--- config.mk ---
export PLATFORM = ihp-sg13g2
export DESIGN_NAME = io_handshake_port_flat
export DESIGN_NICKNAME = d
export VERILOG_FILES = /design/src/rtl/io_handshake_port_if.sv /design/src/rtl/io_handshake_port.sv /design/src/flat_wrapper.sv
export SDC_FILE = /design/constraint.sdc
export NUM_CORES = 1
export LEC_CHECK = 0
export BUFFER_PORTS_ARGS = -buffer_cell sg13g2_buf_2
export CAP_MARGIN = 20
export CORE_MARGIN = 35
export CORE_UTILIZATION = 40
export CTS_CLUSTER_SIZE = 5
export DETAILED_ROUTE_END_ITERATION = 10
export PLACE_DENSITY_LB_ADDON = 0.2
export SLEW_MARGIN = 20
export SYNTH_ARGS = -nofsm -noshare
export SYNTH_HDL_FRONTEND = slang
export SYNTH_SLANG_ARGS = --single-unit
--- constraint.sdc ---
create_clock -name clk -period 2.8 [get_ports clk]
set_clock_uncertainty 0.15 [all_clocks]
set_input_delay 0.28 -clock clk [delete_from_list [all_inputs] [get_ports clk]]
set_output_delay 0.28 -clock clk [all_outputs]
set_load 0.005 [all_outputs]
--- src/rtl/io_handshake_port_if.sv ---
// Purpose: CPU register bus and external four-phase device handshake for io_handshake_port.
// Signals:
//   device input  : in, inDataReady (to port), inACK (from port)
//   device output : out, outDataReady (from port), outACK (to port)
//   cpu           : cpu_wr, cpu_wdata, cpu_rd, clr_err (to port);
//                   cpu_rdata, status, irq (from port)
// Modports: slave = the port itself, master = CPU plus external device.
interface io_handshake_port_if #(
    parameter int unsigned DATA_W = 8
);
    logic [DATA_W-1:0] in;
    logic              inDataReady;
    logic              inACK;
    logic [DATA_W-1:0] out;
    logic              outDataReady;
    logic              outACK;
    logic              cpu_wr;
    logic [DATA_W-1:0] cpu_wdata;
    logic              cpu_rd;
    logic [DATA_W-1:0] cpu_rdata;
    logic [3:0]        status;
    logic              clr_err;
    logic              irq;

    modport master (
        output in, inDataReady, outACK, cpu_wr, cpu_wdata, cpu_rd, clr_err,
        input  inACK, out, outDataReady, cpu_rdata, status, irq
    );

    modport slave (
        input  in, inDataReady, outACK, cpu_wr, cpu_wdata, cpu_rd, clr_err,
        output inACK, out, outDataReady, cpu_rdata, status, irq
    );
endinterface

--- src/rtl/io_handshake_port.sv ---
// Purpose: buffered processor I/O port. An input FIFO is filled from an external
// device over a four-phase ready/ack handshake and drained by CPU reads; an output
// FIFO is filled by CPU writes and drained to the device over a second handshake.
// Ports:
//   clk     : system clock, rising edge
//   reset   : asynchronous active-low reset, flushes both FIFOs and aborts handshakes
//   port_io : io_handshake_port_if.slave (device handshakes, CPU bus, status, irq)
// status = {ovf, unf, out_full, in_empty}; ovf/unf are sticky, cleared by clr_err.
// Optional feature macro: IO_PORT_IRQ_EN (level irq on input occupancy or tx-done);
// when undefined irq is tied low.
module io_handshake_port #(
    parameter int unsigned DATA_W     = 8,
    parameter int unsigned IN_DEPTH   = 4,
    parameter int unsigned OUT_DEPTH  = 4,
    parameter int unsigned IRQ_THRESH = 1
) (
    input logic                 clk,
    input logic                 reset,
    io_handshake_port_if.slave  port_io
);
    localparam int unsigned IN_AW  = $clog2(IN_DEPTH);
    localparam int unsigned IN_CW  = IN_AW + 1;
    localparam int unsigned OUT_AW = $clog2(OUT_DEPTH);
    localparam int unsigned OUT_CW = OUT_AW + 1;

    // Elaboration-time parameter sanity checks.
    if (IN_DEPTH < 2 || OUT_DEPTH < 2) begin : g_bad_depth
        $error("io_handshake_port: FIFO depths must be >= 2");
    end
    if (IRQ_THRESH < 1 || IRQ_THRESH > IN_DEPTH) begin : g_bad_thresh
        $error("io_handshake_port: IRQ_THRESH must be in 1..IN_DEPTH");
    end

    typedef enum logic {I_IDLE, I_ACK} in_state_e;
    typedef enum logic [1:0] {O_IDLE, O_VALID, O_WAITLOW} out_state_e;

    in_state_e  in_state_q, in_state_d;
    out_state_e out_state_q, out_state_d;

    logic [DATA_W-1:0] in_mem_q  [IN_DEPTH];
    logic [DATA_W-1:0] out_mem_q [OUT_DEPTH];
    logic [IN_AW-1:0]  in_wr_ptr_q, in_rd_ptr_q;
    logic [OUT_AW-1:0] out_wr_ptr_q, out_rd_ptr_q;
    logic [IN_CW-1:0]  in_cnt_q, in_cnt_d;
    logic [OUT_CW-1:0] out_cnt_q, out_cnt_d;

    logic              inack_q, inack_d;
    logic              odr_q, odr_d;
    logic [DATA_W-1:0] out_q;
    logic [DATA_W-1:0] rdata_q;
    logic              ovf_q, ovf_d, unf_q, unf_d;

    logic in_full_c, in_empty_c, out_full_c, out_empty_c;
    logic in_push_c, in_pop_c, out_push_c, out_pop_c, out_load_c;
    logic ovf_set_c, unf_set_c;

    assign in_full_c   = (in_cnt_q == IN_CW'(IN_DEPTH));
    assign in_empty_c  = (in_cnt_q == '0);
    assign out_full_c  = (out_cnt_q == OUT_CW'(OUT_DEPTH));
    assign out_empty_c = (out_cnt_q == '0);

    // CPU side: a read on empty or a write on full (without a freeing pop) is an error.
    assign in_pop_c   = port_io.cpu_rd && !in_empty_c;
    assign unf_set_c  = port_io.cpu_rd && in_empty_c;
    assign out_push_c = port_io.cpu_wr && (!out_full_c || out_pop_c);
    assign ovf_set_c  = port_io.cpu_wr && out_full_c && !out_pop_c;

    assign in_cnt_d  = in_cnt_q + IN_CW'(in_push_c) - IN_CW'(in_pop_c);
    assign out_cnt_d = out_cnt_q + OUT_CW'(out_push_c) - OUT_CW'(out_pop_c);

    // Input handshake FSM: state register.
    always_ff @(posedge clk or negedge reset) begin
        if (!reset) begin
            in_state_q <= I_IDLE;
            inack_q    <= 1'b0;
        end else begin
            in_state_q <= in_state_d;
            inack_q    <= inack_d;
        end
    end

    // Input handshake FSM: next state; a full FIFO simply stalls the device.
    always_comb begin
        in_state_d = in_state_q;
        case (in_state_q)
            I_IDLE:  if (port_io.inDataReady && !in_full_c) in_state_d = I_ACK;
            I_ACK:   if (!port_io.inDataReady) in_state_d = I_IDLE;
            default: in_state_d = I_IDLE;
        endcase
    end

    // Input handshake FSM: outputs.
    always_comb begin
        in_push_c = (in_state_q == I_IDLE) && (in_state_d == I_ACK);
        inack_d   = (in_state_d == I_ACK);
    end

    // Output handshake FSM: state register.
    always_ff @(posedge clk or negedge reset) begin
        if (!reset) begin
            out_state_q <= O_IDLE;
            odr_q       <= 1'b0;
        end else begin
            out_state_q <= out_state_d;
            odr_q       <= odr_d;
        end
    end

    // Output handshake FSM: next state.
    always_comb begin
        out_state_d = out_state_q;
        case (out_state_q)
            O_IDLE:    if (!out_empty_c) out_state_d = O_VALID;
            O_VALID:   if (port_io.outACK) out_state_d = O_WAITLOW;
            O_WAITLOW: if (!port_io.outACK) out_state_d = O_IDLE;
            default:   out_state_d = O_IDLE;
        endcase
    end

    // Output handshake FSM: outputs. Head stays in the FIFO until acknowledged.
    always_comb begin
        out_load_c = (out_state_q == O_IDLE) && (out_state_d == O_VALID);
        out_pop_c  = (out_state_q == O_VALID) && port_io.outACK;
        odr_d      = (out_state_d == O_VALID);
    end

    // Sticky error flags: a same-cycle set wins over clr_err.
    always_comb begin
        ovf_d = ovf_q;
        unf_d = unf_q;
        if (port_io.clr_err) begin
            ovf_d = 1'b0;
            unf_d = 1'b0;
        end
        if (ovf_set_c) ovf_d = 1'b1;
        if (unf_set_c) unf_d = 1'b1;
    end

    // FIFO storage; contents need no reset since pointers/counts are flushed.
    always_ff @(posedge clk) begin
        if (in_push_c)  in_mem_q[in_wr_ptr_q]   <= port_io.in;
        if (out_push_c) out_mem_q[out_wr_ptr_q] <= port_io.cpu_wdata;
    end

    // FIFO pointers, counts, data registers and flags.
    always_ff @(posedge clk or negedge reset) begin
        if (!reset) begin
            in_wr_ptr_q  <= '0;
            in_rd_ptr_q  <= '0;
            in_cnt_q     <= '0;
            out_wr_ptr_q <= '0;
            out_rd_ptr_q <= '0;
            out_cnt_q    <= '0;
            out_q        <= '0;
            rdata_q      <= '0;
            ovf_q        <= 1'b0;
            unf_q        <= 1'b0;
        end else begin
            in_cnt_q  <= in_cnt_d;
            out_cnt_q <= out_cnt_d;
            ovf_q     <= ovf_d;
            unf_q     <= unf_d;
            if (in_push_c) in_wr_ptr_q <= in_wr_ptr_q + IN_AW'(1);
            if (in_pop_c) begin
                in_rd_ptr_q <= in_rd_ptr_q + IN_AW'(1);
                rdata_q     <= in_mem_q[in_rd_ptr_q];
            end
            if (out_push_c) out_wr_ptr_q <= out_wr_ptr_q + OUT_AW'(1);
            if (out_pop_c)  out_rd_ptr_q <= out_rd_ptr_q + OUT_AW'(1);
            if (out_load_c) out_q        <= out_mem_q[out_rd_ptr_q];
        end
    end

`ifdef IO_PORT_IRQ_EN
    logic irq_q, irq_d, txdone_q, txdone_d, out_busy_q;

    // tx-done marks the output FIFO draining empty; new writes or clr_err rearm it.
    always_comb begin
        txdone_d = txdone_q;
        if (port_io.cpu_wr || port_io.clr_err) begin
            txdone_d = 1'b0;
        end else if (out_busy_q && out_empty_c) begin
            txdone_d = 1'b1;
        end
        irq_d = (in_cnt_d >= IN_CW'(IRQ_THRESH)) || txdone_d;
    end

    always_ff @(posedge clk or negedge reset) begin
        if (!reset) begin
            irq_q      <= 1'b0;
            txdone_q   <= 1'b0;
            out_busy_q <= 1'b0;
        end else begin
            irq_q      <= irq_d;
            txdone_q   <= txdone_d;
            out_busy_q <= !out_empty_c;
        end
    end

    assign port_io.irq = irq_q;
`else
    assign port_io.irq = 1'b0;
`endif

    assign port_io.inACK        = inack_q;
    assign port_io.outDataReady = odr_q;
    assign port_io.out          = out_q;
    assign port_io.cpu_rdata    = rdata_q;
    assign port_io.status       = {ovf_q, unf_q, out_full_c, in_empty_c};
endmodule

--- src/flat_wrapper.sv ---
// flat-port wrapper written by rule: the top's interface ports become plain ports
module io_handshake_port_flat 
#(
    parameter int unsigned DATA_W     = 8,
    parameter int unsigned IN_DEPTH   = 4,
    parameter int unsigned OUT_DEPTH  = 4,
    parameter int unsigned IRQ_THRESH = 1
)
  (clk, reset, port_io_in, port_io_inDataReady, port_io_outACK, port_io_cpu_wr, port_io_cpu_wdata, port_io_cpu_rd, port_io_clr_err, port_io_inACK, port_io_out, port_io_outDataReady, port_io_cpu_rdata, port_io_status, port_io_irq);
  io_handshake_port_if #(.DATA_W(DATA_W)) port_io_i ();
  input logic clk;
  input logic reset;
  input wire logic [$bits(port_io_i.in)-1:0] port_io_in;
  input wire logic [$bits(port_io_i.inDataReady)-1:0] port_io_inDataReady;
  input wire logic [$bits(port_io_i.outACK)-1:0] port_io_outACK;
  input wire logic [$bits(port_io_i.cpu_wr)-1:0] port_io_cpu_wr;
  input wire logic [$bits(port_io_i.cpu_wdata)-1:0] port_io_cpu_wdata;
  input wire logic [$bits(port_io_i.cpu_rd)-1:0] port_io_cpu_rd;
  input wire logic [$bits(port_io_i.clr_err)-1:0] port_io_clr_err;
  output wire logic [$bits(port_io_i.inACK)-1:0] port_io_inACK;
  output wire logic [$bits(port_io_i.out)-1:0] port_io_out;
  output wire logic [$bits(port_io_i.outDataReady)-1:0] port_io_outDataReady;
  output wire logic [$bits(port_io_i.cpu_rdata)-1:0] port_io_cpu_rdata;
  output wire logic [$bits(port_io_i.status)-1:0] port_io_status;
  output wire logic [$bits(port_io_i.irq)-1:0] port_io_irq;
  assign port_io_i.in = port_io_in;
  assign port_io_i.inDataReady = port_io_inDataReady;
  assign port_io_i.outACK = port_io_outACK;
  assign port_io_i.cpu_wr = port_io_cpu_wr;
  assign port_io_i.cpu_wdata = port_io_cpu_wdata;
  assign port_io_i.cpu_rd = port_io_cpu_rd;
  assign port_io_i.clr_err = port_io_clr_err;
  assign port_io_inACK = port_io_i.inACK;
  assign port_io_out = port_io_i.out;
  assign port_io_outDataReady = port_io_i.outDataReady;
  assign port_io_cpu_rdata = port_io_i.cpu_rdata;
  assign port_io_status = port_io_i.status;
  assign port_io_irq = port_io_i.irq;
  io_handshake_port #(.DATA_W(DATA_W), .IN_DEPTH(IN_DEPTH), .OUT_DEPTH(OUT_DEPTH), .IRQ_THRESH(IRQ_THRESH)) u_core (.clk(clk), .reset(reset), .port_io(port_io_i));
endmodule
--- ihp-sg13g2_excerpts/config.mk ---
# Some lines of ihp-sg13g2/config.mk
# The design's config.mk overrides what is set with ?=.
export DONT_USE_CELLS += \
sg13g2_lgcp_1 \
sg13g2_sighold \
sg13g2_slgcp_1 \
sg13g2_dfrbp_2
export MIN_ROUTING_LAYER    ?= Metal2
export MAX_ROUTING_LAYER    ?= Metal5
--- ihp-sg13g2_excerpts/tech.lef ---
# Some lines of ihp-sg13g2/lef/sg13g2_tech.lef
LAYER Metal2
  TYPE ROUTING ;
  DIRECTION VERTICAL ;
  PITCH 0.48 ;
  WIDTH 0.20 ;
END Metal2
LAYER Metal3
  TYPE ROUTING ;
  DIRECTION HORIZONTAL ;
  PITCH 0.42 ;
  WIDTH 0.20 ;
END Metal3
LAYER Metal4
  TYPE ROUTING ;
  DIRECTION VERTICAL ;
  PITCH 0.48 ;
  WIDTH 0.20 ;
END Metal4
LAYER Metal5
  TYPE ROUTING ;
  DIRECTION HORIZONTAL ;
  PITCH 0.42 ;
  WIDTH 0.20 ;
END Metal5
# Some lines of ihp-sg13g2/lef/sg13g2_stdcell.lef
SITE CoreSite
  CLASS CORE ;
  SIZE 0.48 BY 3.78 ;
END CoreSite
--- ihp-sg13g2_excerpts/setRC.tcl ---
# Some lines of ihp-sg13g2/setRC.tcl
# kohm/um and pF/um, for estimates until the routed wires are extracted.
set_layer_rc -layer Metal2 -resistance 2.53519E-03 -capacitance 1.69121E-04
set_layer_rc -layer Metal3 -resistance 1.54329E-03 -capacitance 1.82832E-04
set_layer_rc -layer Metal4 -resistance 6.31424E-04 -capacitance 1.66454E-04
set_layer_rc -layer Metal5 -resistance 6.84051E-04 -capacitance 8.57431E-05
set_wire_rc -signal -resistance 2.07259E-03 -capacitance 1.73072E-04
set_wire_rc -clock -resistance 2.48603E-03 -capacitance 1.44812E-04
--- ihp-sg13g2_excerpts/cells.lib ---
/* An excerpt, not the whole library; the values are those that the flow read. It holds, for a
   selection of cell families, the type with the most instances after synthesis of run 1. It also
   covers part of the worst setup path after layout of run 1. Delay tables are given for some arcs
   of that path. Where several tables fit an arc's edges, the slowest sets its delay; tables that
   set no delay on this path are left out. Other cells, attributes and tables are omitted. */
/* ihp-sg13g2/lib/sg13g2_stdcell_typ_1p20V_25C.lib */
library (sg13g2_stdcell_typ_1p20V_25C) {
  delay_model : table_lookup;
  capacitive_load_unit (1,pf);
  leakage_power_unit : "1pW";
  time_unit : "1ns";
  voltage_unit : "1V";
  nom_temperature : 25;
  nom_voltage : 1.2;
  operating_conditions (sg13g2_stdcell_typ_1p20V_25C) {
    process : 1;
    temperature : 25;
    voltage : 1.2;
  }
  lu_table_template (TIMING_DELAY_7x7ds1) {
    variable_1 : input_net_transition;
    variable_2 : total_output_net_capacitance;
  }
  cell (sg13g2_and4_1) {
    area : 14.5152;
    pin (X) {
      direction : "output";
      function : "(A*B*C*D)";
      timing () {
        related_pin : "D";
        timing_sense : positive_unate;
        timing_type : combinational;
        cell_rise (TIMING_DELAY_7x7ds1) {
          index_1 ("0.0186, 0.0966, 0.174, 0.3294, 0.6408, 1.263, 2.5074");
          index_2 ("0.001, 0.0234, 0.039, 0.0648, 0.108, 0.18, 0.3");
          values ( \
            "0.139669, 0.222515, 0.268042, 0.340424, 0.460277, 0.659686, 0.992166", \
            "0.167619, 0.250848, 0.296248, 0.368772, 0.488779, 0.688332, 1.02136", \
            "0.188147, 0.272422, 0.317811, 0.390374, 0.51056, 0.710065, 1.04319", \
            "0.219707, 0.306693, 0.352879, 0.425586, 0.545731, 0.74549, 1.07782", \
            "0.266848, 0.358678, 0.406037, 0.478739, 0.599117, 0.799065, 1.13135", \
            "0.328531, 0.433812, 0.482444, 0.556144, 0.67682, 0.876498, 1.209", \
            "0.406744, 0.535035, 0.590055, 0.667628, 0.790693, 0.991839, 1.32368" \
          );
        }
      }
    }
    pin (A) {
      direction : "input";
      capacitance : 0.00236977;
    }
    pin (B) {
      direction : "input";
      capacitance : 0.00249579;
    }
    pin (C) {
      direction : "input";
      capacitance : 0.00249119;
    }
    pin (D) {
      direction : "input";
      capacitance : 0.00249915;
    }
  }
  cell (sg13g2_dfrbpq_1) {
    area : 48.9888;
    cell_leakage_power : 510.516;
    pin (Q) {
      direction : "output";
      function : "IQ";
    }
    pin (CLK) {
      direction : "input";
      capacitance : 0.00276968;
    }
    pin (D) {
      direction : "input";
      capacitance : 0.00141962;
    }
    pin (RESET_B) {
      direction : "input";
      capacitance : 0.00508666;
    }
    ff (IQ,IQN) {
      clear : "RESET_B'";
      clocked_on : "CLK";
      next_state : "D";
    }
  }
  cell (sg13g2_inv_1) {
    area : 5.4432;
    cell_leakage_power : 63.0032;
    pin (Y) {
      direction : "output";
      function : "!(A)";
    }
    pin (A) {
      direction : "input";
      capacitance : 0.00286745;
    }
  }
  cell (sg13g2_mux2_1) {
    area : 18.144;
    cell_leakage_power : 246.339;
    pin (X) {
      direction : "output";
      function : "(!S*A0)+(S*A1)";
      timing () {
        related_pin : "S";
        timing_sense : negative_unate;
        timing_type : combinational;
        when : "(A0 * !A1)";
        cell_fall (TIMING_DELAY_7x7ds1) {
          index_1 ("0.0186, 0.0966, 0.174, 0.3294, 0.6408, 1.263, 2.5074");
          index_2 ("0.001, 0.0234, 0.039, 0.0648, 0.108, 0.18, 0.3");
          values ( \
            "0.138607, 0.204684, 0.240811, 0.299048, 0.395457, 0.555442, 0.821987", \
            "0.171992, 0.237997, 0.274246, 0.332492, 0.428918, 0.58914, 0.855724", \
            "0.193266, 0.259153, 0.295551, 0.353757, 0.450214, 0.610351, 0.876965", \
            "0.223782, 0.289763, 0.326061, 0.384371, 0.480781, 0.640974, 0.90745", \
            "0.268417, 0.334422, 0.370815, 0.429111, 0.525507, 0.685743, 0.952196", \
            "0.330238, 0.396961, 0.433315, 0.491585, 0.588106, 0.748273, 1.01484", \
            "0.412935, 0.481315, 0.517845, 0.576458, 0.672935, 0.833431, 1.0999" \
          );
        }
      }
    }
    pin (A0) {
      direction : "input";
      capacitance : 0.00278055;
    }
    pin (A1) {
      direction : "input";
      capacitance : 0.00288461;
    }
    pin (S) {
      direction : "input";
      capacitance : 0.00505031;
    }
  }
  cell (sg13g2_nand3b_1) {
    area : 12.7008;
    pin (Y) {
      direction : "output";
      function : "!(!A_N*B*C)";
      timing () {
        related_pin : "B";
        timing_sense : negative_unate;
        timing_type : combinational;
        cell_fall (TIMING_DELAY_7x7ds1) {
          index_1 ("0.0186, 0.0966, 0.174, 0.3294, 0.6408, 1.263, 2.5074");
          index_2 ("0.001, 0.0234, 0.039, 0.0648, 0.108, 0.18, 0.3");
          values ( \
            "0.0562315, 0.19242, 0.285745, 0.439816, 0.697499, 1.12695, 1.84265", \
            "0.0810279, 0.225939, 0.319727, 0.47418, 0.73225, 1.16213, 1.87851", \
            "0.0980159, 0.25704, 0.352557, 0.507577, 0.765987, 1.19567, 1.91296", \
            "0.121287, 0.31072, 0.413477, 0.572987, 0.832639, 1.26295, 1.97972", \
            "0.153734, 0.397579, 0.516569, 0.692803, 0.964421, 1.39853, 2.11516", \
            "0.200712, 0.527741, 0.677613, 0.888549, 1.195, 1.65775, 2.38904", \
            "0.271947, 0.712413, 0.913553, 1.18291, 1.56147, 2.09513, 2.89043" \
          );
        }
      }
    }
    pin (A_N) {
      direction : "input";
      capacitance : 0.00222256;
    }
    pin (B) {
      direction : "input";
      capacitance : 0.00297309;
    }
    pin (C) {
      direction : "input";
      capacitance : 0.00298984;
    }
  }
  cell (sg13g2_o21ai_1) {
    area : 9.072;
    cell_leakage_power : 126.64;
    pin (Y) {
      direction : "output";
      function : "!((A1+A2)*B1)";
    }
    pin (A1) {
      direction : "input";
      capacitance : 0.00337155;
    }
    pin (A2) {
      direction : "input";
      capacitance : 0.0033406;
    }
    pin (B1) {
      direction : "input";
      capacitance : 0.00320963;
    }
  }
}
* Yosys cells after proc, flatten, opt, wreduce, memory -nomap -nowiden
Memory sizes are Yosys's and may differ from the RTL's. A register that Yosys moved wholly into a read port is not among the register bits. Cells that the tools add are included.
Storage, ports and cells: bits in registers 20, RAM bits 64, input bits 23, output and inout port bits 23, logic and storage cells 62, memories 2
Operators by class: add/sub/neg operators 8, equal/unequal tests 5, muxes and demuxes 14, bitwise logic cells 1, reduce and logical (&&, ||, !) cells 21
Memory list:
- u_core.in_mem_q | depth 4, width 8, read ports 1, clocked after memory_dff 1, write ports 1, line io_handshake_port.sv:40 | logic [DATA_W-1:0] in_mem_q [IN_DEPTH];
- u_core.out_mem_q | depth 4, width 8, read ports 1, clocked after memory_dff 1, write ports 1, line io_handshake_port.sv:41 | logic [DATA_W-1:0] out_mem_q [OUT_DEPTH];
Operator list (count):
- $logic_and 1x1->1 | 9
- $mux 1 | 9
- $add 2x1->2 const B | 4
- $add 3x1->3 | 2
- $eq 3x3->1 const B | 2
- $logic_not 1->1 | 6
- $logic_not 3->1 | 2
- $mux 2 | 3
- $pmux 2 s3 | 1
- $sub 3x1->3 | 2
- $eq 2x1->1 const B | 2
- $reduce_bool 2->1 | 2
- $eq 2x2->1 const B | 1
- $logic_not 2->1 | 1
- $pmux 1 s2 | 1
- $logic_or 1x1->1 | 1
- $not 1->1 | 1

* Depth between registers and ports, before layout
Gate-level depths: netlist of run 1.
depth in word-level cells 8, mapped depth 7

* Worst setup path after synthesis of run 1
OpenSTA, ideal clock, no wires.
path type input to register, start input port port_io_outACK, end memory u_core.out_mem_q[3][0], setup time 0.122 ns, arrival time 1.006 ns, setup slack 1.522 ns, cell stages on the path 7, cell sequence nand3b_1 > buf_4 > nand3_1 > buf_4 > and4_1 > buf_8 > mux2_1
On the way: longest elaborated chain between the ends 5
RTL lines:
- start: declaration | line flat_wrapper.sv:15 | input wire logic [$bits(port_io_i.outACK)-1:0] port_io_outACK;
- $logic_and 1x1->1 | line io_handshake_port.sv:123 | out_pop_c = (out_state_q == O_VALID) && port_io.outACK;
- $logic_or 1x1->1 | line io_handshake_port.sv:65 | assign out_push_c = port_io.cpu_wr && (!out_full_c || out_pop_c);
- $logic_and 1x1->1 | line io_handshake_port.sv:65
- $mux 1 | line io_handshake_port.sv:142 | if (out_push_c) out_mem_q[out_wr_ptr_q] <= port_io.cpu_wdata;
- $mux 1 (implied by the code) | line io_handshake_port.sv:142
- end: declaration | line io_handshake_port.sv:41
Every way passes these cells.

* Worst setup path in the final report of run 1
start input port port_io_outACK, end memory u_core.out_mem_q[2][7]
The elaborated chain is that of the path after synthesis.

* The excerpt's cells in the synthesized netlist of run 1
Cells by type:
- dfrbpq_1 | count 99, total area 4849.9 um^2
- mux2_1 | count 81, total area 1469.7 um^2
- inv_1 | count 11, total area 59.9 um^2
- o21ai_1 | count 9, total area 81.6 um^2
- nand3b_1 | count 6, total area 76.2 um^2
- and4_1 | count 2, total area 29.0 um^2
- types not in the excerpt (26) | count 95, total area 1462.4 um^2
- total | count 303, total area 8028.7 um^2

* Cell delays on the worst setup path of the routed design of run 1
Extracted parasitics: loads include the wires, and delays are computed at the effective capacitance, not at the whole load.
Start of the path: path type input to register, arrival at the input port 0.2800 ns
Arc by arc:
- dlygate4sd3_1 | timing arc A -> X, edges rise -> rise, wire delay to the input 0.0001 ns, slew at the input 0.0002 ns, load capacitance 0.0038 pF, arc delay 0.3454 ns, arrival at the output 0.6254 ns
- buf_2 | timing arc A -> X, edges rise -> rise, wire delay to the input 0.0000 ns, slew at the input 0.0375 ns, load capacitance 0.0123 pF, arc delay 0.0825 ns, arrival at the output 0.7080 ns
- nand3b_1 | timing arc B -> Y, edges rise -> fall, wire delay to the input 0.0001 ns, slew at the input 0.0363 ns, load capacitance 0.0352 pF, arc delay 0.2704 ns, arrival at the output 0.9785 ns
- nand3_1 | timing arc C -> Y, edges fall -> rise, wire delay to the input 0.0004 ns, slew at the input 0.3067 ns, load capacitance 0.0311 pF, arc delay 0.2517 ns, arrival at the output 1.2306 ns
- and4_1 | timing arc D -> X, edges rise -> rise, wire delay to the input 0.0007 ns, slew at the input 0.1927 ns, load capacitance 0.0660 pF, arc delay 0.3964 ns, arrival at the output 1.6277 ns
- mux2_1 | timing arc S -> X, edges rise -> fall, wire delay to the input 0.0020 ns, slew at the input 0.2779 ns, load capacitance 0.0037 pF, arc delay 0.2216 ns, arrival at the output 1.8512 ns
At the end point: arrival time 1.8512 ns, required time 2.8264 ns, setup slack 0.9751 ns

==> results of run 1 <==
-- sequential cells by signal (all words and copies together), names as in the netlist --
| name | flops |
|---|---|
| u_core.ovf_q | 1 |
| u_core.out_wr_ptr_q | 2 |
| u_core.in_mem_q | 32 |
| u_core.unf_q | 1 |
| u_core.in_cnt_q | 3 |
| u_core.port_io.cpu_rdata | 8 |
| u_core.out_cnt_q | 3 |
| u_core.in_wr_ptr_q | 2 |
| u_core.out_state_q | 2 |
| u_core.in_state_q | 1 |
| u_core.in_rd_ptr_q | 2 |
| u_core.port_io.out | 8 |
| u_core.out_rd_ptr_q | 2 |
| u_core.out_mem_q | 32 |
-- cells in the mapped netlist, drive strengths merged (2+ instances only) --
library cell	count	share of area, %
and3	4	0.63
mux4	16	7.6
nor2b	2	0.23
inv	11	0.75
xor2	3	0.54
nor3	3	0.43
and4	2	0.36
nor2	5	0.45
dfrbpq	99	60
a21oi	5	0.63
o21ai	9	1.0
nand3	4	0.45
nand3b	6	0.95
nand2	9	0.86
buf	23	3.3
xnor2	8	1.4
nand4	2	0.27
mux2	81	18
nand2b	4	0.45
-- critical path, cell delays in order --
cell           delay [ns]
dlygate4sd3_1        0.35
buf_2                0.08
nand3b_1             0.27
nand3_1              0.25
and4_1               0.40
mux2_1               0.22
-- layout by cell type (no fill, tap or decap), types with 2 or more instances in the layout --
cell type	count
a21oi_1	4
and3_1	4
and4_1	2
buf_1	16
buf_16	16
buf_2	44
dfrbpq_1	99
dlygate4sd3_1	2
inv_1	24
mux2_1	81
mux4_1	16
nand2_1	8
nand2b_1	4
nand3_1	4
nand3b_1	6
nand4_1	2
nor2_1	5
nor2b_1	2
nor3_1	2
o21ai_1	9
tiehi	64
xnor2_1	8
xor2_1	3
-- report_power, final --
| group | switching (mW) | internal, mW |
|---|---|---|
| clock | 0.419 | 0.868 |
| combinational | 0.460 | 0.878 |
| sequential | 0.265 | 2.89 |
| total | 1.14 | 4.63 |
-- kinds of logic (layout without fill, tap and decap cells) --
kind of cell / after synthesis / in the layout
simple gates: 44 / 44
mux: 97 / 97
other cells: 2 / 65
buf+inv: 34 / 103
compound gates: 16 / 16
flops: 99 / 99
xor+xnor: 11 / 11
-- worst max path at each step --
stage / start / endpoint / slack, ns
5_1_grt: port_io_outACK / u_core.out_mem_q[2][5] / 0.86
4_1_cts: port_io_outACK / u_core.out_mem_q[2][5] / 0.95
2_1_floorplan: port_io_outACK / u_core.out_mem_q[3][0] / 1.52
3_5_place_dp: port_io_outACK / u_core.out_mem_q[2][5] / 1.01
3_3_place_gp: port_io_outACK / u_core.out_mem_q[2][0] / 1.05
6_report: port_io_outACK / u_core.out_mem_q[2][7] / 0.98
-- per-layer routing --
metal	up-vias	GRT usage, %	wire length [µm]	part of all wire (%)
Metal5	-	0	0	0
Metal4	0	0	61	0.49
Metal3	13	6.52	5750	46
Metal2	1081	9.19	6740	54
Metal1	1360	-	-	-
-- layout make-up --
class / instances / area (µm²) / area share, %
inverter: 11 / 59.9 / 0.625
sequential: 99 / 4850 / 50.6
clock inverter: 13 / 70.8 / 0.738
tie: 65 / 472 / 4.92
timing repair buffer: 62 / 548 / 5.72
multi-input combinational: 168 / 2840 / 29.6
clock buffer: 17 / 749 / 7.82
-- through the flow --
stage	setup WS [ns]	total power, mW
detailed placement	1.01	4.55
global route	0.859	6.06
CTS	0.946	5.85
global placement	1.05	4.52
finish	0.975	5.78
floorplan	1.52	4.19
==> flow_metrics.tcl, run 1 <==
set metrics [dict create \
    synth_comb_area_leader "multiplexers" \
    synth_xor_area_share_pct 1.99 \
    stdcell_area_mm2 0.00959 \
    r2r_end "u_core.out_mem_q[2][7]" \
    die_h_um 212 \
    drc 0 \
    drt_iter0_drc 85 \
    syn-instance-count 303 \
    cap_violations 0 \
    gp_congestion 0.480 \
    clock-root-buffer "buf_8" \
    vias 2454 \
    first_pass_iters 4 \
    cts_max_path_buffers 2 \
    muxShareOfSynthArea_pct 25.9 \
    r2r-start "u_core.out_state_q[0]" \
    rsz0062_at_grt "false" \
    core_mm2 0.0193 \
    nets 447 \
    fin_util_pct 49.7 \
    synth-seq-area-share_pct 60.4 \
    cts_sinks 99 \
    endpoint_kind "register" \
    ant_nets 0 \
    fill_cells 1047 \
    clk_latency_ns 0.29 \
    ys_ff_latch 99 \
    slew_viol_final 0 \
    htreeDepth 4 \
    synth.yosys.warnings 1 \
    reg2reg_depth 4 \
    cts_tree "built" \
    start_kind "primary input" \
    holdPathStages 2 \
    taps 0 \
    max_freq_ghz 0.548 \
    worst_ep_arrival_time_ns 1.85 \
    grt_max_degree 17 \
    synthSimpleGateAreaFrac_pct 5.47 \
    hold_start "port_io_in[7]" \
    p_per_area_mw_per_mm2 603 \
    dpl.hpwl_um 9290 \
    die_area_mm2 0.0448 \
    violations "max-fanout violations" \
    placedCellCount 403 \
    wirelength_um 12600 \
    yosys_most_used_dff "dfrbpq_1" \
    whs_ns 0.0485 \
    grt_pass1_vias 2782 \
    syn_avg_cell_area_um2 26.5 \
    cts_buffers 17 \
    post-cts-setup-buffers 0 \
    finalSetupViolCount 0 \
    wl_per_cell_um 28.9 \
    grt_usage_pct 3.86 \
    gr-total-overflow 0 \
    synth-compound-area-share_pct 1.97 \
    drive_gt1_share_pct 14.9 \
    power_leakage_nw 674 \
    port_buffers 44 \
    fin_crit_sh_pct 65.2 \
    tns_ns 0 \
    hold_buffers 2 \
    grt_first_pass_wirelength_um 19300 \
    rrSetupSlack_ns 1.14 \
    placed_cell_area_mm2 0.00873 \
    worst_slew_pin_slew_ns 0.589 \
    ir_worst_vdd_uv 8750 \
    diodes 0 \
    io_pins 46 \
    initial_core_util_pct 41.7 \
    antenna_found_initial 0 \
    area_growth_pct 19.4 \
    hold_viol 0 \
    max_slew_margin_pct 76.5 \
    row_count 36 \
    drv_fanout 1 \
    final_cells 435 \
    crit_type "in -> reg" \
    hp-class "in -> reg" \
    status "complete, but fails checks" \
    viasPerCell 5.64 \
    hold_end "u_core.in_mem_q[1][7]" \
    post_cts_resized 0 \
    yosysUniqueCellTypes 32 \
    clkTransAtPathRegs_ns 0.03 \
    netlist_area_mm2 0.00803 \
    crit_fanout 8 \
    required_ns 2.83 \
    min_period_ns 1.82 \
    die_w_um 212 \
]
Note: power is estimated with default switching activity, not from simulation.
==> run 2: changes to the inputs <==
- clock period: 2.8 -> 1.5 ns (I/O delays scaled with it)
==> run 2 against run 1 <==
Effect of this change:
- critical path type unchanged
- setup slack got worse by 0.86 ns
- cell area increased by 4.3%
- count of clock-buffer cells in the layout did not move
- largest power group unchanged
- utilization increased by 2.1 points
- non-clock buffer count grew 29
- critical path depth increased by 1
- global-route usage up 0.083 points
- routed wire length rose by 3.0%
- largest cell class unchanged
- the run still ends with max-fanout violations unresolved
==> flow_metrics.tcl, run 2 (synthesized netlist as in run 1, its figures left out) <==
set metrics [dict create \
    status "complete, but fails checks" \
    violations "max-fanout violations" \
    core_mm2 0.0193 \
    hold_viol 0 \
    grt_first_pass_wirelength_um 20200 \
    worst_ep_arrival_time_ns 1.41 \
    intPower_mw 8.72 \
    metal2Wirelength_um 6870 \
    ant_nets 0 \
    combPwrFrac_pct 23.7 \
    final_cell_mix "99 x dfrbpq_1, 81 x mux2_1, 64 x tiehi" \
    die_h_um 212 \
    gp_congestion 0.481 \
    r2r_end "u_core.in_mem_q[3][1]" \
    drv_fanout 1 \
    whs_ns 0.0586 \
    tns_ns 0 \
    p_switching_mw 2.20 \
    cts_tree "built" \
    cts_max_path_buffers 2 \
    drt_iter0_drc 78 \
    start_kind "primary input" \
    area_growth_pct 24.5 \
    hp-class "in -> async" \
    crit_fanout 8 \
    pre_cts_ws_ns 0.0693 \
    clkTransAtPathRegs_ns 0.03 \
    worst_slew_pin_slew_ns 0.285 \
    drive_gt1_share_pct 16.4 \
    required_ns 1.53 \
    gr-total-overflow 0 \
    min_period_ns 1.39 \
    clock-root-buffer "buf_8" \
    sequentialPowerShare_pct 54.1 \
    htreeDepth 4 \
    finalSetupViolCount 0 \
    multi_input_area_mm2 0.00284 \
    wirelength_um 12900 \
    grt_pass1_vias 2897 \
    grt_usage_pct 3.95 \
    vias 2593 \
    fill_cells 1013 \
    port_buffers 44 \
    viasPerCell 5.59 \
    dpl.hpwl_um 9520 \
    taps 0 \
    wl_per_cell_um 27.9 \
    power_leakage_nw 658 \
    switching_share_pct 20.1 \
    die_w_um 212 \
    crit_path_start "port_io_inDataReady" \
    initial_core_util_pct 41.7 \
    io_pins 46 \
    nets 476 \
    clkPwrFrac_pct 22.1 \
    cts_buffers 17 \
    grt_max_degree 17 \
    finalWorstSetupSlack_ns 0.112 \
    crit_path_end "u_core.in_mem_q[3][1]" \
    clk_latency_ns 0.29 \
    cap_violations 0 \
    slew_viol_final 0 \
    cts_sinks 99 \
    r2r-start "u_core.in_state_q" \
    metal4_length_um 59 \
    ff_latch_area_mm2 0.00485 \
    drc 0 \
    metal3_length_um 6000 \
    fin_crit_sh_pct 92.5 \
    final_common_cell "dfrbpq_1" \
    reg2reg_depth 5 \
    first_pass_iters 4 \
    diodes 0 \
    antenna_found_initial 0 \
    p_per_area_mw_per_mm2 1090 \
    die_area_mm2 0.0448 \
    ir_worst_vdd_uv 30400 \
    max_freq_ghz 0.721 \
    crit_type "in -> reg" \
    rrSetupSlack_ns 0.17 \
    rsz0062_at_grt "false" \
    endpoint_kind "register" \
    reg.largest.list "u_core.in_mem_q (32), u_core.out_mem_q (32)" \
    row_count 36 \
    max_slew_margin_pct 88.6 \
]
[run 2: cell types whose count changed in the layout (fill, tap and decap cells not counted), sizes merged]
cell | previous run | this run
buf | 77 | 88
dlygate4sd3 | 2 | 20
[run 2: power groups by stage]
stage	combinational, mW	sequential (mW)	clock [mW]
after floorplan	2.07	5.75	0
after global placement	2.55	5.93	0
after detailed placement	2.59	5.96	0
after CTS	2.64	5.94	2.46
after global routing	2.84	6.04	2.55
final	2.59	5.91	2.42
[run 2: through the flow]
stage / util (%) / cells / instance area (µm²) / power [mW]
floorplan: - / 366 / 8490 / 7.82
global placement: 45.9 / 413 / 8840 / 8.49
detailed placement: 45.9 / 413 / 8840 / 8.54
CTS: 51.8 / 463 / 9980 / 11.0
global route: 51.9 / 464 / 10000 / 11.4
finish: 51.9 / 464 / 10000 / 10.9
[run 2: per-layer routing]
layer   up-vias  part of all wire [%]  GRT usage [%]
Metal5        -                     0              0
Metal4        0                  0.46              0
Metal3       12                    46           6.76
Metal2     1163                    53           9.26
Metal1     1418                     -              -
[run 2: worst min-delay path by stage]
stage / end / from
after floorplan: u_core.out_state_q[1] / port_io_outACK
after global placement: u_core.in_rd_ptr_q[1] / u_core.in_rd_ptr_q[1]
after detailed placement: u_core.in_rd_ptr_q[1] / u_core.in_rd_ptr_q[1]
after CTS: u_core.out_state_q[1] / reset
after global routing: u_core.out_state_q[1] / reset
final: u_core.out_state_q[0] / reset
[run 2: final cells by class]
class / count / area share [%]
clock buffers: 17 / 7.50
clock inverters: 13 / 0.708
inverters: 11 / 0.599
multi-input cells: 168 / 28.4
flip-flops and latches: 99 / 48.5
tie cells: 65 / 4.72
repair buffers: 91 / 9.60
[run 2: worst max-delay path: stages]
cell and delay [ns]:
dlygate4sd3_1 0.34, buf_2 0.08, nand2b_1 0.11, a21oi_2 0.10
buf_1 0.15, and3_2 0.28, mux2_1 0.20
[run 2: repair_timing]
item,in CTS,in global routing
hold buffers,20,0
setup endpoints to repair,0,9
endpoints found under the hold margin,71,0
setup buffers,0,1
resized for setup,0,1
==> run 3: changes to the inputs <==
- SETUP_SLACK_MARGIN: not set -> 0.5
==> run 3 against run 2 <==
Effect of this change:
- the flow finishes with violations (negative hold slack, max-fanout violations)
- first-iteration DRC count up 17%
- critical path depth stayed put
- count of clock-buffer cells in the layout did not move
- setup slack improved by 0.18 ns
- non-clock buffer count grew 28
- total power rose by 3.7%
- utilization grew 2.6 points
- sequential power about the same
- die area did not move
- register-to-register slack gained 0.12 ns
- clock power about the same
- largest cell class unchanged
==> flow_metrics.tcl, run 3 (synthesized netlist as in run 1, its figures left out) <==
set metrics [dict create \
    switching_share_pct 20.1 \
    clkTransAtPathRegs_ns 0.03 \
    grt.metal2_usage_pct 9.68 \
    intPower_mw 9.05 \
    drc 0 \
    violations "negative hold slack, max-fanout violations" \
    drt_iter0_drc 91 \
    stdcell_area_mm2 0.0105 \
    combPwrFrac_pct 26.4 \
    reg.largest.list "u_core.in_mem_q (32), u_core.out_mem_q (32)" \
    crit_fanout 5 \
    clkPwrFrac_pct 21.4 \
    gr-total-overflow 0 \
    cts_buffers 17 \
    ant_nets 0 \
    status "complete, but fails checks" \
    use_metal4_pct 0 \
    worst_slew_pin_slew_ns 0.262 \
    min_period_ns 1.21 \
    crit_type "reg -> reg" \
    die_area_mm2 0.0448 \
    fin_crit_sh_pct 80.7 \
    rsz0062_at_grt "true" \
    r2r_end "u_core.out_cnt_q[1]" \
    die_h_um 212 \
    grt_first_pass_wirelength_um 20300 \
    hold_end "u_core.out_mem_q[3][6]" \
    first_pass_iters 4 \
    start_kind "register" \
    hold_buffers 20 \
    dpl.hpwl_um 9360 \
    final_common_cell "dfrbpq_1" \
    worst_ep_arrival_time_ns 1.23 \
    whs_ns -0.0744 \
    max_freq_ghz 0.826 \
    max_slew_margin_pct 89.5 \
    drv_fanout 1 \
    clock-root-buffer "buf_8" \
    clk_latency_ns 0.30 \
    diodes 0 \
    final_cells 492 \
    power_leakage_nw 632 \
    antenna_found_initial 0 \
    busiest_layer "Metal2" \
    row_count 36 \
    cts_max_path_buffers 2 \
    nets 504 \
    gp_congestion 0.477 \
    wl_per_cell_um 27.1 \
    hp-class "in -> reg" \
    grt_max_degree 17 \
    r2r-start "u_core.out_state_q[1]" \
    placedCellCount 409 \
    htreeDepth 4 \
    cts_sinks 99 \
    port_buffers 44 \
    taps 0 \
    required_ns 1.52 \
    hold_viol 4 \
    drive_gt1_share_pct 23.8 \
    reg2reg_depth 7 \
    hold_start "port_io_cpu_wdata[6]" \
    finalSetupViolCount 0 \
    p_switching_mw 2.27 \
    grt_usage_pct 4.02 \
    cts_tree "built" \
    ir_worst_vdd_uv 7680 \
    endpoint_kind "register" \
    initial_core_util_pct 41.7 \
    core_mm2 0.0193 \
    sequentialPowerShare_pct 52.2 \
    p_per_area_mw_per_mm2 1080 \
    rrSetupSlack_ns 0.29 \
    die_w_um 212 \
    tns_ns 0 \
    area_growth_pct 30.9 \
    global_route.usage.metal3_pct 6.69 \
    wirelength_um 13300 \
    holdPathStages 2 \
    slew_viol_final 0 \
    grt_pass1_vias 2923 \
    viasPerCell 5.35 \
    io_pins 46 \
    vias 2634 \
    final_cell_mix "88 x dfrbpq_1, 81 x mux2_1, 64 x tiehi" \
    cap_violations 0 \
    placed_cell_area_mm2 0.00882 \
]
## run 3: repair_timing
action | 4_1_cts | 5_1_grt
setup endpoints to repair | 90 | 95
setup buffers | 17 | 16
pin swaps | 6 | 10
resized for setup | 30 | 23
hold endpoints to repair | 71 | 4
## run 3: final cells by class
cell class	instances	area, µm²
clock buffer	17	749
clock inverter	13	70.8
fill	992	8760
inverter	11	59.9
multi-input combinational	168	2890
sequential	99	4870
tie	65	472
timing repair buffer	119	1400
## run 3: per-stage QoR
step,power [mW],hold WS (ns),setup WS (ns),util (%)
after floorplan,7.86,0.0794,0.328,-
after global placement,8.48,0.121,0.182,45.8
after detailed placement,8.53,0.123,0.166,45.8
after CTS,11.3,-0.0871,0.299,53.4
after global routing,11.9,-0.0873,0.231,54.5
final,11.3,-0.0744,0.289,54.5
## run 3: worst max-delay path by stage
stage                     cells after the start                   from  slack [ns]                     end
after floorplan                               7  u_core.out_state_q[1]        0.33  u_core.out_mem_q[3][0]
after global placement                        5    port_io_inDataReady        0.18   u_core.in_mem_q[3][2]
after detailed placement                      5    port_io_inDataReady        0.17   u_core.in_mem_q[3][7]
after CTS                                     6  u_core.out_state_q[1]        0.30  u_core.out_mem_q[2][6]
after global routing                          7  u_core.out_state_q[1]        0.23     u_core.out_cnt_q[1]
final                                         7  u_core.out_state_q[1]        0.29     u_core.out_cnt_q[1]
## run 3: critical path, stage by stage (launching register included)
cell      delay, ns
dfrbpq_2       0.19
nand3b_1       0.13
buf_1          0.10
buf_2          0.08
buf_8          0.08
or2_2          0.12
o21ai_1        0.11
xor2_1         0.12
## run 3: power by group through the flow
stage	logic (mW)	registers, mW	clock network [mW]
6_report	2.99	5.92	2.42
5_1_grt	3.25	6.04	2.57
4_1_cts	2.86	5.93	2.47
3_5_place_dp	2.56	5.97	0
3_3_place_gp	2.53	5.95	0
2_1_floorplan	2.10	5.76	0
## run 3: routing by layer
layer | vias up | routed length, µm | part of all wire [%]
Metal5 | - | 0 | 0
Metal4 | 0 | 63 | 0.47
Metal3 | 11 | 5820 | 44
Metal2 | 1145 | 7450 | 56
Metal1 | 1478 | - | -
